==> src/rtl/axis_dispatcher_pkg.sv <==
// Shared definitions for the receive-side dispatcher and its transmit-side arbiter:
// FSM encoding, user sideband field positions, protocol constants, beat struct.
package axis_dispatcher_pkg;

  localparam int DATA_W = 64;
  localparam int USER_W = 80;
  localparam int KEEP_W = 8;

  typedef enum logic [1:0] {
    ST_IDLE   = 2'd0,
    ST_FWD_C0 = 2'd1,
    ST_FWD_C1 = 2'd2
  } state_e;

  localparam int ETYPE_MSB   = 63;
  localparam int ETYPE_LSB   = 48;
  localparam int IPPROTO_MSB = 39;
  localparam int IPPROTO_LSB = 32;
  localparam int MAC_LEN_MSB = 79;
  localparam int MAC_LEN_LSB = 64;
  localparam int IP_LEN_MSB  = 55;
  localparam int IP_LEN_LSB  = 40;

  localparam logic [15:0] ETH_IPV4   = 16'h0800;
  localparam logic [15:0] ETH_ARP    = 16'h0806;
  localparam logic [7:0]  PROTO_UDP  = 8'h11;
  localparam logic [7:0]  PROTO_ICMP = 8'h01;

  localparam logic [23:0] LAYER_MAC = "MAC";
  localparam logic [23:0] LAYER_IP  = {8'h00, "IP"};

  typedef struct packed {
    logic [DATA_W-1:0] data;
    logic [USER_W-1:0] user;
    logic [KEEP_W-1:0] keep;
    logic              last;
  } beat_t;

  // IP mode compares only the low byte of the match key against the protocol field
  function automatic logic key_match(input logic [23:0]       layer,
                                     input logic [USER_W-1:0] user,
                                     input logic [15:0]       match);
    if (layer == LAYER_IP)
      return user[IPPROTO_MSB:IPPROTO_LSB] == match[7:0];
    return user[ETYPE_MSB:ETYPE_LSB] == match;
  endfunction

endpackage

==> src/rtl/axis_reg_slice.sv <==
// Single-entry register slice carrying one full beat (data/user/keep/last) with valid/ready.
module axis_reg_slice
  import axis_dispatcher_pkg::*;
(
  input  logic  clk,
  input  logic  rst,
  input  logic  load,
  input  beat_t in_beat,
  output logic  free,
  output logic  out_valid,
  output beat_t out_beat,
  input  logic  out_ready
);

  assign free = !out_valid || out_ready;

  // load is only raised while free, so a pending beat is never overwritten
  always_ff @(posedge clk) begin
    if (rst) begin
      out_valid <= 1'b0;
      out_beat  <= '0;
    end else if (load) begin
      out_valid <= 1'b1;
      out_beat  <= in_beat;
    end else if (out_ready) begin
      out_valid <= 1'b0;
    end
  end

endmodule

==> src/rtl/axis_dispatcher.sv <==
// Routes whole AXI-Stream packets to c0 or c1 by a key in the first beat's user word.
module axis_dispatcher
  import axis_dispatcher_pkg::*;
#(
  parameter logic [23:0] P_DISPATCH_LAYER = "MAC",
  parameter logic [15:0] P_C0_MATCH       = 16'h0800
) (
  input  logic              i_clk,
  input  logic              i_rst,
  input  logic [DATA_W-1:0] s_axis_in_data,
  input  logic [USER_W-1:0] s_axis_in_user,
  input  logic [KEEP_W-1:0] s_axis_in_keep,
  input  logic              s_axis_in_last,
  input  logic              s_axis_in_valid,
  output logic              s_axis_in_ready,
  output logic [DATA_W-1:0] m_axis_c0_data,
  output logic [USER_W-1:0] m_axis_c0_user,
  output logic [KEEP_W-1:0] m_axis_c0_keep,
  output logic              m_axis_c0_last,
  output logic              m_axis_c0_valid,
  input  logic              m_axis_c0_ready,
  output logic [DATA_W-1:0] m_axis_c1_data,
  output logic [USER_W-1:0] m_axis_c1_user,
  output logic [KEEP_W-1:0] m_axis_c1_keep,
  output logic              m_axis_c1_last,
  output logic              m_axis_c1_valid,
  input  logic              m_axis_c1_ready,
  output logic [15:0]       o_c0_pkt_cnt,
  output logic [15:0]       o_c1_pkt_cnt
);

  state_e            state, state_nxt;
  logic [USER_W-1:0] user_q;
  logic              c0_free, c1_free;
  logic              load_c0, load_c1;
  logic              in_ready, accept, match;
  beat_t             in_beat, c0_beat, c1_beat;

  assign match  = key_match(P_DISPATCH_LAYER, s_axis_in_user, P_C0_MATCH);
  assign accept = s_axis_in_valid && in_ready;

  // later beats reuse the user word latched from the first beat
  assign in_beat.data = s_axis_in_data;
  assign in_beat.user = (state == ST_IDLE) ? s_axis_in_user : user_q;
  assign in_beat.keep = s_axis_in_keep;
  assign in_beat.last = s_axis_in_last;

  always_ff @(posedge i_clk) begin
    if (i_rst) state <= ST_IDLE;
    else       state <= state_nxt;
  end

  // ready never looks at s_axis_in_valid; IDLE needs both slices since the target is unknown
  always_comb begin
    state_nxt = state;
    in_ready  = 1'b0;
    load_c0   = 1'b0;
    load_c1   = 1'b0;
    case (state)
      ST_IDLE: begin
        in_ready = c0_free && c1_free;
        if (s_axis_in_valid && in_ready) begin
          load_c0 = match;
          load_c1 = !match;
          if (!s_axis_in_last) state_nxt = match ? ST_FWD_C0 : ST_FWD_C1;
        end
      end
      ST_FWD_C0: begin
        in_ready = c0_free;
        if (s_axis_in_valid && in_ready) begin
          load_c0 = 1'b1;
          if (s_axis_in_last) state_nxt = ST_IDLE;
        end
      end
      ST_FWD_C1: begin
        in_ready = c1_free;
        if (s_axis_in_valid && in_ready) begin
          load_c1 = 1'b1;
          if (s_axis_in_last) state_nxt = ST_IDLE;
        end
      end
      default: state_nxt = ST_IDLE;
    endcase
  end

  assign s_axis_in_ready = in_ready;

  always_ff @(posedge i_clk) begin
    if (i_rst)                            user_q <= '0;
    else if (state == ST_IDLE && accept)  user_q <= s_axis_in_user;
  end

  axis_reg_slice u_slice_c0 (
    .clk       (i_clk),
    .rst       (i_rst),
    .load      (load_c0),
    .in_beat   (in_beat),
    .free      (c0_free),
    .out_valid (m_axis_c0_valid),
    .out_beat  (c0_beat),
    .out_ready (m_axis_c0_ready)
  );

  axis_reg_slice u_slice_c1 (
    .clk       (i_clk),
    .rst       (i_rst),
    .load      (load_c1),
    .in_beat   (in_beat),
    .free      (c1_free),
    .out_valid (m_axis_c1_valid),
    .out_beat  (c1_beat),
    .out_ready (m_axis_c1_ready)
  );

  assign m_axis_c0_data = c0_beat.data;
  assign m_axis_c0_user = c0_beat.user;
  assign m_axis_c0_keep = c0_beat.keep;
  assign m_axis_c0_last = c0_beat.last;
  assign m_axis_c1_data = c1_beat.data;
  assign m_axis_c1_user = c1_beat.user;
  assign m_axis_c1_keep = c1_beat.keep;
  assign m_axis_c1_last = c1_beat.last;

  // packets are counted when their last beat leaves the slice
  always_ff @(posedge i_clk) begin
    if (i_rst) begin
      o_c0_pkt_cnt <= '0;
      o_c1_pkt_cnt <= '0;
    end else begin
      if (m_axis_c0_valid && m_axis_c0_ready && m_axis_c0_last) o_c0_pkt_cnt <= o_c0_pkt_cnt + 16'd1;
      if (m_axis_c1_valid && m_axis_c1_ready && m_axis_c1_last) o_c1_pkt_cnt <= o_c1_pkt_cnt + 16'd1;
    end
  end

endmodule

==> config.mk <==
export PLATFORM = ihp-sg13g2
export DESIGN_NAME = axis_dispatcher
export DESIGN_NICKNAME = d
export VERILOG_FILES = /design/src/rtl/axis_dispatcher_pkg.sv /design/src/rtl/axis_reg_slice.sv /design/src/rtl/axis_dispatcher.sv
export SDC_FILE = /design/constraint.sdc
export NUM_CORES = 1
export LEC_CHECK = 0
export ABC_CLOCK_PERIOD_IN_PS = 3950
export BUFFER_PORTS_ARGS = -buffer_cell sg13g2_buf_4
export CORE_ASPECT_RATIO = 0.7
export CORE_MARGIN = 35
export CORE_UTILIZATION = 55
export CTS_CLUSTER_SIZE = 6
export DETAILED_ROUTE_END_ITERATION = 7
export GPL_TIMING_DRIVEN = 0
export HOLD_SLACK_MARGIN = 0.08
export PLACE_DENSITY = 0.83
export SLEW_MARGIN = 30
export SYNTH_ARGS = -nofsm -noshare
export SYNTH_HDL_FRONTEND = slang
export SYNTH_SLANG_ARGS = --single-unit
==> constraint.sdc <==
create_clock -name i_clk -period 3.95 [get_ports i_clk]
set_input_delay 0.1975 -clock i_clk [delete_from_list [all_inputs] [get_ports i_clk]]
set_output_delay 0.1975 -clock i_clk [all_outputs]
set_load 0.02 [all_outputs]
== After elaboration in Yosys (flattened, before gate mapping) ==
Index checks and enable logic that the tools add are counted.

* Logic and storage cells: 61
* Register bits: 422
* Input port bits: 158
* Output and inout bits: 341

* Muxes and demuxes: 19
* Add/sub/neg operators: 2
* Reduce and logical (&&, ||, !) cells: 19
* Eq/ne operators: 7

{| class="wikitable"
|+ Operators by type and width
! operator !! count
|-
| 80-bit two-way mux || 1
|-
| 16-bit by 1-bit adder with 16-bit output (second input constant) || 2
|-
| 16-bit by 12-bit == test with 1-bit output (second input constant) || 1
|-
| 2-bit two-way mux || 6
|-
| 1-bit logical AND || 10
|-
| 1-bit two-way mux || 8
|-
| 2-bit != test (second input constant) || 4
|-
| 2-bit case mux with 3 select lines || 1
|-
| 1-bit case mux with 2 select lines || 2
|-
| 4-bit AND reduction || 1
|-
| 2-bit nonzero test || 2
|-
| 1-bit logical NOT || 3
|-
| 1-bit case mux with 3 select lines || 1
|-
| 2-bit by 1-bit == test with 1-bit output (second input constant) || 1
|-
| 2-bit == test (second input constant) || 1
|-
| 2-bit logical NOT || 1
|-
| 1-bit logical OR || 2
|}

== Logic depth before layout (Yosys ltp) ==
Gate-level depths: netlist of the first run.

* Word-level depth: 7
* Gate-level depth with buffers: 11
* Mapped depth without buffers: 5

== Hierarchy ==
A second synthesis of the first run with hierarchy kept.

* Cells, all modules: 2000
* Area total of the unflattened synthesis: 36199.1 um^2

{| class="wikitable"
|+ By module, submodules not included
! module !! cells each !! instances !! area an instance (um^2) !! sequential area each (um^2)
|-
| axis_reg_slice || 668 || 2 || 12385.1 || 7544.3
|-
| axis_dispatcher || 664 || 1 || 11428.9 || 5584.7
|}

== Worst setup path after synthesis of the first run ==
Ideal clock, no wire load.

* Kind: input to register
* From: input port s_axis_in_user[56]
* To: register u_slice_c1.out_beat[100] (netlist bit)
* Required time: 3828 ps
* Library setup time: 122 ps
* Data arrival time: 1257 ps
* Path slack: 2571 ps
* Cell stages on the path: 8
* Cells stage by stage: or4_1 -> nor4_2 -> a21oi_2 -> buf_4 -> nor2_2 -> buf_16 -> buf_16 -> mux2_1

* Cells in the longest elaborated chain, start to end: 4

{| class="wikitable"
|+ Ends and longest elaborated chain
! item !! RTL line !! source
|-
| start, declared || axis_dispatcher.sv:11 || <nowiki>input logic [USER_W-1:0] s_axis_in_user,</nowiki>
|-
| 16-bit by 12-bit == test with 1-bit output || axis_dispatcher_pkg.sv:45 || <nowiki>return user[ETYPE_MSB:ETYPE_LSB] == match;</nowiki>
|-
| 1-bit logical NOT || axis_dispatcher.sv:64 || <nowiki>load_c1 = !match;</nowiki>
|-
| 1-bit two-way mux || axis_dispatcher.sv:62 || <nowiki>if (s_axis_in_valid && in_ready) begin</nowiki>
|-
| 1-bit case mux with 2 select lines || axis_dispatcher.sv:59 || <nowiki>case (state)</nowiki>
|-
| end signal, assigned || axis_reg_slice.sv:24 || <nowiki>out_beat <= in_beat;</nowiki>
|-
| end, declared || axis_reg_slice.sv:11 || <nowiki>output beat_t out_beat,</nowiki>
|}

No other way between the ends.
A chain may end at the register's enable or synchronous reset.

== Final worst setup path of the first run ==
* From: input port s_axis_in_user[56]
* To: register u_slice_c1.out_beat[101] (netlist bit)

The elaborated chain is that of the path after synthesis.

==> impl_metrics.json, run 1 <==
{
  "cts.path.max_buffers": 3,
  "relSlewSlack": 0.735,
  "violations": "fanout limit",
  "yosys.area_share.xor_xnor": 0.0127,
  "grt.metal4_usage": 0.0249,
  "status": "complete, but fails checks",
  "clock-root-buffer": "buf_16",
  "placed_cells": 3027,
  "synth_comb_area_leader": "simple AND/OR/NAND/NOR gates",
  "clkTransAtPathRegs_ps": 20,
  "die_y_um": 286,
  "maxCapViolCount": 0,
  "use_metal2": 0.372,
  "synth_cell_types": 32,
  "diodes": 0,
  "layout.nets": 3355,
  "nWellTaps": 0,
  "worst_slew_pin_slew_ps": 665,
  "whs_ps": 140,
  "stdcell_count": 3205,
  "critical-path-max-stage-delay_ps": 500,
  "ys_warn_count": 1,
  "ys_ff_latch": 422,
  "htree_num_levels": 4,
  "cts-resized-gates": 0,
  "cpLargestDelayFamily": "buffers and inverters",
  "grt_usage": 0.139,
  "grt_pass1_vias": 19500,
  "setup_viol": 0,
  "area_delta_synth_final_pct": 46.9,
  "post-route-period-util": 0.780,
  "grt_pass1_wl_um": 168000,
  "worstSetupPathType": "input port to register",
  "io_buffers": 496,
  "die_area_um2": 108000,
  "yosys_most_used_dff": "dfrbpq_1",
  "detail_route.wl_per_cell_um": 37.4,
  "syn_inst": 1940,
  "ios": 499,
  "slew_violations": 0,
  "fin_setup_tns_ps": 0,
  "layout_common_cells": "510 x buf_4, 422 x dfrbpq_1, 422 x tiehi",
  "drive_above_1_share": 0.209,
  "grtUsagemetal3": 0.181,
  "ir_worst_vdd_uv": 11500,
  "grt_overflow_total": 0,
  "drtAntennaViolNets": 0,
  "place_ws_ps": 1030,
  "yosys.area.top_type": "dfrbpq_1",
  "cp.required_ps": 4150,
  "synth.avg_cell_area_um2": 18.9,
  "cts_buffers": 88,
  "netlist_area_um2": 36700,
  "fmax_mhz": 325,
  "gp_congestion": 0.511,
  "crit_path_end_kind": "register",
  "leakagePower_nw": 1250,
  "dpl.hpwl_um": 92400,
  "row_count": 56,
  "cp_slowest_cell": "buf_1",
  "final_common_cell": "buf_4",
  "grt-busiest-layer": "Metal2",
  "core_um2": 65200,
  "viasPerCell": 6.14,
  "via_count": 19700,
  "period_minus_slack_ps": 3080,
  "synth_area_leaders": "dfrbpq_1 56%, mux2_1 10%, nor3_1 7.3%",
  "arrival_ps": 3280,
  "drc_errors": 0,
  "startpoint_type": "input port",
  "path_cells": "dlygate4sd3_1 > buf_4 > or4_1 > nor4_2 > a21oi_2 > buf_4 > buf_1 > nor2_2 > buf_16 > buf_1 > buf_16 > buf_1 > mux2_1",
  "drtIter0Drc": 1636,
  "cts.sinks": 422,
  "crit_top_cell": "buf_1",
  "synth.top_cell.area_share": 0.564,
  "start_util": 0.562,
  "worst-path-max-fanout": 8,
  "critPathBufInv": 8,
  "cts_tree": "built",
  "power_density_nw_per_um2": 254,
  "drv_fanout": 1,
  "synth-compound-area-share": 0.0646,
  "min_path_type": "input port to register",
  "setup_ws_ps": 869,
  "rsz0062_at_grt": "no",
  "yosys.area_share.simple": 0.197,
  "dr.pass1.iters": 5,
  "clkLatencyLatePin_ps": 320,
  "die_w_um": 379,
  "synth_mux_area_frac": 0.105,
  "grt_max_degree": 17,
  "antenna_found_initial": 0,
  "yosysSeqAreaShare": 0.564,
  "hold_viol": 0,
  "routed_wl_um": 120000,
  "fin_skew_ps": 6.79
}
sequential cells by signal, summed over array words and instances, names as in the netlist:
register and flops:
u_slice_c0.out_beat 153, u_slice_c1.out_beat 153, user_q 80, o_c0_pkt_cnt 16, o_c1_pkt_cnt 16, state 2, u_slice_c0.out_valid 1, u_slice_c1.out_valid 1
worst reg2reg max path, delay by kind of cell (launching register included):
family / cells / stage delay (ps)
DFF: 1 / 210
muxes: 1 / 230
and+or+nand+nor: 4 / 450
buffers and inverters: 8 / 1700
cells by family after synthesis:
family / Yosys count
buffers and inverters: 197
other: 1
muxes: 212
DFF: 422
AOI/OAI and AO/OA: 250
and+or+nand+nor: 826
xor gates and xnor gates: 32
power breakdown:
part           switching, mW  internal [mW]  total [mW]
registers              0.149           6.29        6.44
clock network           1.54           3.56        5.10
logic                   1.12          0.998        2.12
total                   2.81           10.8        13.7
cell type report:
class | count | area (um^2)
Tie cell | 422 | 3060
Timing Repair Buffer | 746 | 9740
Sequential cell | 422 | 20700
Buffer | 193 | 2060
Multi-Input combinational cell | 1320 | 13900
Inverter | 4 | 21.8
Clock buffer | 97 | 4400
Clock inverter | 1 | 10.9
Fill cell | 2224 | 11400
path summary, 6_finish.rpt:
path                            slack, ps                        to            startpoint  depth (start not counted)
worst min register to register        300                user_q[39]            user_q[39]                          2
worst min-delay path                  140                  state[1]        s_axis_in_last                          3
worst max-delay path                  870  u_slice_c1.out_beat[101]    s_axis_in_user[56]                         13
worst max register to register       1240  u_slice_c1.out_beat[101]  u_slice_c1.out_valid                         13
cell usage after synthesis, drive strengths merged, types with 4 or more instances:
cell type  count
a21oi        230
a221oi        16
and2          11
buf          193
dfrbpq       422
inv            4
mux2         212
nand2        175
nand3         30
nand4         23
nor2          42
nor2b        235
nor3         293
nor4           6
xnor2          8
xor2          24
per-layer routing:
layer | wire [um] | part of all wire
Metal5 | 531 | 0.0044
Metal4 | 11400 | 0.095
Metal3 | 42500 | 0.35
Metal2 | 65400 | 0.55
per-stage QoR:
| step | area [um^2] | util | power [mW] |
|---|---|---|---|
| 6_report | 53900 | 0.826 | 13.7 |
| 5_1_grt | 53900 | 0.826 | 14.0 |
| 3_3_place_gp | 46900 | 0.719 | 8.31 |
| 2_1_floorplan | 39700 | - | 7.55 |
| 4_1_cts | 53900 | 0.826 | 13.6 |
| 3_5_place_dp | 48100 | 0.738 | 8.46 |
timing repair:
action,in CTS,in global routing
hold buffers,80,0
hold endpoints to repair,80,0
setup buffers,0,0
Note: power is estimated with default switching activity, not from simulation.
==> run 2: changes to the inputs <==
ABC_CLOCK_PERIOD_IN_PS = 2500   (was 3950)
CORE_UTILIZATION = 49   (was 55)
PLACE_DENSITY = 0.78   (was 0.83)
clock period = 2.5 ns   (was 3.95 ns; I/O delays follow)
==> impl_metrics.json, run 2 (same netlist as run 1, synthesis figures left out) <==
{
  "cts.sinks": 422,
  "relSlewSlack": 0.829,
  "start_util": 0.504,
  "internal_power_mw": 17.2,
  "min_delay_path_depth": 3,
  "post-route-period-util": 0.954,
  "drive_above_1_share": 0.206,
  "detail_route.wl_per_cell_um": 36.6,
  "ir_worst_vdd_uv": 12600,
  "critical-path-max-stage-delay_ps": 390,
  "io_buffers": 496,
  "die_area_um2": 119000,
  "drtIter0Drc": 1691,
  "dpl.hpwl_um": 94300,
  "metal4_wirelength_um": 8780,
  "largestRegisters": "u_slice_c0.out_beat: 153 flops, u_slice_c1.out_beat: 153 flops, user_q: 80 flops",
  "clkTransAtPathRegs_ps": 20,
  "clkLatencyLatePin_ps": 320,
  "cp_slowest_cell": "dlygate4sd3_1",
  "pwr-share-clk": 0.372,
  "pwr-share-comb": 0.157,
  "dpl_cell_area_um2": 48100,
  "routed_wl_um": 120000,
  "drtAntennaViolNets": 0,
  "die_w_um": 397,
  "wl_metal2_um": 68300,
  "leakagePower_nw": 1660,
  "cts.path.max_buffers": 3,
  "crit_top_cell": "buf_4",
  "violations": "fanout limit",
  "grt_pass1_wl_um": 169000,
  "grt_usage": 0.127,
  "drv_fanout": 1,
  "worst_slew_pin_slew_ps": 428,
  "final_cell_area_um2": 55100,
  "maxCapViolCount": 0,
  "seqPwrFrac": 0.471,
  "row_count": 59,
  "antenna_found_initial": 0,
  "final_common_cell": "buf_4",
  "power_density_nw_per_um2": 392,
  "hold_end": "u_slice_c1.out_beat[66]",
  "grt_pass1_vias": 19400,
  "power_switching_mw": 4.40,
  "via_count": 19800,
  "fin_skew_ps": 7.29,
  "slew_violations": 0,
  "layout_common_cells": "511 x buf_4, 422 x dfrbpq_1, 422 x tiehi",
  "rr_endpoint": "u_slice_c0.out_beat[119]",
  "final_util": 0.757,
  "drc_errors": 0,
  "p_sw_frac": 0.204,
  "min_path_type": "input port to register",
  "hold_start": "s_axis_in_user[57]",
  "clock-root-buffer": "buf_16",
  "nWellTaps": 0,
  "core_um2": 72800,
  "startpoint": "s_axis_in_user[63]",
  "dr.pass1.iters": 5,
  "cts_buffers": 88,
  "cts_tree": "built",
  "area_delta_synth_final_pct": 50.3,
  "grt_max_degree": 17,
  "die_y_um": 299,
  "diodes": 0,
  "ios": 499,
  "crit_path_end_kind": "register",
  "hold_viol": 0,
  "period_minus_slack_ps": 2390,
  "layout.nets": 3430,
  "grt_overflow_total": 0,
  "cp.required_ps": 2700,
  "reg2reg_depth": 13,
  "dr_wl_metal3_um": 42900,
  "fmax_mhz": 419,
  "status": "complete, but fails checks",
  "rr_startpoint": "u_slice_c0.out_valid",
  "htree_num_levels": 4,
  "fin_setup_tns_ps": 0,
  "worstSetupPathType": "input port to register",
  "arrival_ps": 2580,
  "startpoint_type": "input port",
  "viasPerCell": 6.03,
  "gp_congestion": 0.518,
  "rsz0062_at_grt": "no",
  "setup_viol": 0,
  "rrSetupSlack_ps": 210,
  "path_cells": "dlygate4sd3_1 > buf_4 > or4_1 > nor4_2 > a21oi_2 > buf_4 > buf_2 > nor2_2 > buf_16 > buf_4 > buf_16 > buf_1 > mux2_1",
  "worst-path-max-fanout": 8
}
[run 2: worst max path at each step]
stage                     slack, ps                       end
after global placement          870  u_slice_c1.out_beat[100]
after CTS                        20  u_slice_c1.out_beat[129]
after floorplan                1170    u_slice_c0.out_beat[0]
after detailed placement       -380  u_slice_c1.out_beat[117]
after global routing             70  u_slice_c1.out_beat[117]
final                           110  u_slice_c1.out_beat[115]
[run 2: through the flow]
step	worst slack [ps]	hold WS, ps	power [mW]	cells
global placement	869	286	13.2	2857
CTS	17.0	93.9	21.5	3280
floorplan	1170	231	11.9	2361
detailed placement	-384	290	13.4	3027
finish	114	135	21.6	3280
global route	70.0	105	22.1	3280
[run 2: per-layer routing]
layer   share of wire  global-route usage  up-vias
Metal5         0.0010            0.000311        -
Metal4          0.073              0.0117       16
Metal3           0.36               0.165     1004
Metal2           0.57               0.351     9476
Metal1              -                   -     9271
[run 2: final cells by class]
| type | count | area (um^2) |
|---|---|---|
| multi-input cells | 1320 | 13900 |
| tie cells | 422 | 3060 |
| repair buffers | 821 | 11000 |
| plain buffers | 193 | 2060 |
| fillers | 2814 | 17700 |
| clock buffers | 97 | 4400 |
| flip-flops and latches | 422 | 20700 |
| clock inverters | 1 | 10.9 |
| inverters | 4 | 21.8 |
[run 2: critical path: cells and delay by family]
family / cells / cell delay, ps
buffers and inverters: 8 / 1480
AND/OR/NAND/NOR: 3 / 610
AO/OA/AOI/OAI: 1 / 110
multiplexers: 1 / 240
[run 2: what timing repair did]
action	in CTS	in global routing
gates resized for setup	5	2
endpoints found under the hold margin	290	0
hold buffers	155	0
setup buffers	0	0
pin swaps	0	0
endpoints found under the setup margin	56	50
[run 2: power groups by stage]
| stage | sequential [mW] | combinational [mW] | clock (mW) |
|---|---|---|---|
| after CTS | 10.2 | 3.35 | 8.02 |
| after detailed placement | 10.2 | 3.15 | 0 |
| after global placement | 10.2 | 2.95 | 0 |
| final | 10.2 | 3.40 | 8.03 |
| after floorplan | 10.4 | 1.51 | 0 |
| after global routing | 10.2 | 3.61 | 8.29 |
==> run 3: changes to the inputs <==
ABC_CLOCK_PERIOD_IN_PS = 2600   (was 2500)
CORE_UTILIZATION = 55   (was 49)
PLACE_DENSITY = 0.83   (was 0.78)
clock period = 2.6 ns   (was 2.5 ns; I/O delays follow)
==> impl_metrics.json, run 3 (same netlist as run 1, synthesis figures left out) <==
{
  "post-route-period-util": 0.962,
  "relSlewSlack": 0.823,
  "cts.sinks": 422,
  "die_w_um": 379,
  "period_minus_slack_ps": 2500,
  "layout_common_cells": "511 x buf_4, 422 x dfrbpq_1, 422 x tiehi",
  "dr_wl_metal3_um": 43800,
  "wl_metal2_um": 66800,
  "drtIter0Drc": 1753,
  "min_path_type": "input port to register",
  "largestRegisters": "u_slice_c0.out_beat: 153 flops, u_slice_c1.out_beat: 153 flops, user_q: 80 flops",
  "antenna_found_initial": 0,
  "dr.pass1.iters": 5,
  "start_util": 0.562,
  "grt_max_degree": 17,
  "status": "complete, but fails checks",
  "cts.path.max_buffers": 3,
  "ios": 499,
  "ir_worst_vdd_uv": 10900,
  "routed_wl_um": 125000,
  "worst-path-max-fanout": 8,
  "clkLatencyLatePin_ps": 330,
  "post-cts-setup-buffers": 0,
  "grt_pass1_wl_um": 174000,
  "nWellTaps": 0,
  "detail_route.wl_per_cell_um": 38.1,
  "core_um2": 65200,
  "startpoint_type": "input port",
  "die_y_um": 286,
  "row_count": 56,
  "drive_above_1_share": 0.206,
  "final_common_cell": "buf_4",
  "grt_pass1_vias": 20100,
  "gp_congestion": 0.511,
  "grt_usage": 0.144,
  "power_density_nw_per_um2": 380,
  "cts_tree": "built",
  "final_util": 0.844,
  "setup_viol": 0,
  "dpl.hpwl_um": 92400,
  "violations": "fanout limit",
  "worstSetupPathType": "input port to register",
  "clkTransAtPathRegs_ps": 20,
  "drv_fanout": 1,
  "arrival_ps": 2690,
  "fin_skew_ps": 11.3,
  "hold_viol": 0,
  "rsz0062_at_grt": "no",
  "fmax_mhz": 400,
  "cp.required_ps": 2790,
  "grt_overflow_total": 0,
  "drtAntennaViolNets": 0,
  "diodes": 0,
  "total_power_mw": 20.9,
  "htree_num_levels": 4,
  "metal4_wirelength_um": 14100,
  "crit_path_end_kind": "register",
  "leakagePower_nw": 1210,
  "viasPerCell": 6.24,
  "area_delta_synth_final_pct": 50.1,
  "slew_violations": 0,
  "layout.nets": 3426,
  "clock-root-buffer": "buf_16",
  "drc_errors": 0,
  "die_area_um2": 108000,
  "cts_buffers": 88,
  "maxCapViolCount": 0,
  "io_buffers": 496,
  "worst_slew_pin_slew_ps": 444,
  "via_count": 20400
}
==> run 3: critical path, cell delays in order <==
cell and delay, ps:
dlygate4sd3_1 370, buf_4 110, nand2b_1 70, buf_1 140, and4_1 190, buf_4 120
buf_1 270, and3_1 200, buf_2 140, nor2_2 90, buf_8 100, buf_2 190
buf_8 130, buf_1 210, mux2_1 210
==> run 3: worst paths after layout <==
| check | startpoint | to | slack [ps] | depth (start not counted) |
|---|---|---|---|---|
| worst max-delay path | m_axis_c0_ready | u_slice_c0.out_beat[95] | 100 | 15 |
| worst min-delay path | s_axis_in_data[9] | u_slice_c1.out_beat[98] | 110 | 3 |
| worst max register to register | state[0] | u_slice_c0.out_beat[95] | 170 | 14 |
| worst min register to register | user_q[42] | user_q[42] | 300 | 2 |
==> run 3: what timing repair did <==
item / in CTS / in global routing
hold endpoints to repair: 231 / 0
hold buffers: 151 / 0
endpoints found under the setup margin: 48 / 88
resized for setup: 1 / 6
==> run 3: where the power goes <==
part           switching, mW  internal (mW)  total [mW]
sequential             0.235           9.56        9.79
combinational           1.75           1.56        3.31
clock                   2.40           5.41        7.80
==> run 3: final cells by class <==
| cell class | instances | area, um^2 |
|---|---|---|
| clock buffers | 97 | 4400 |
| clock inverters | 1 | 10.9 |
| inverters | 4 | 21.8 |
| plain buffers | 193 | 2060 |
| flip-flops and latches | 422 | 20700 |
| multi-input cells | 1320 | 13900 |
| tie cells | 422 | 3060 |
| repair buffers | 817 | 10900 |
| fillers | 2071 | 10200 |
==> run 3: metrics by stage <==
| step | setup WS [ps] | cells | instance area, um^2 | TNS, ps | hold WS [ps] |
|---|---|---|---|---|---|
| finish | 99.5 | 3276 | 55000 | 0 | 109 |
| detailed placement | -253 | 3027 | 48100 | -10820 | 290 |
| CTS | 11.0 | 3276 | 55000 | 0 | 80.2 |
| global route | 97.1 | 3276 | 55000 | 0 | 84.6 |
| global placement | 970 | 2857 | 46900 | 0 | 285 |
| floorplan | 1270 | 2361 | 39700 | 0 | 236 |
==> run 3: per-layer routing <==
metal,GRT usage,vias to the layer above,share of wire
Metal2,0.385,9823,0.54
Metal1,-,9276,-
Metal5,0,-,0.00067
Metal4,0.0335,18,0.11
Metal3,0.183,1311,0.35
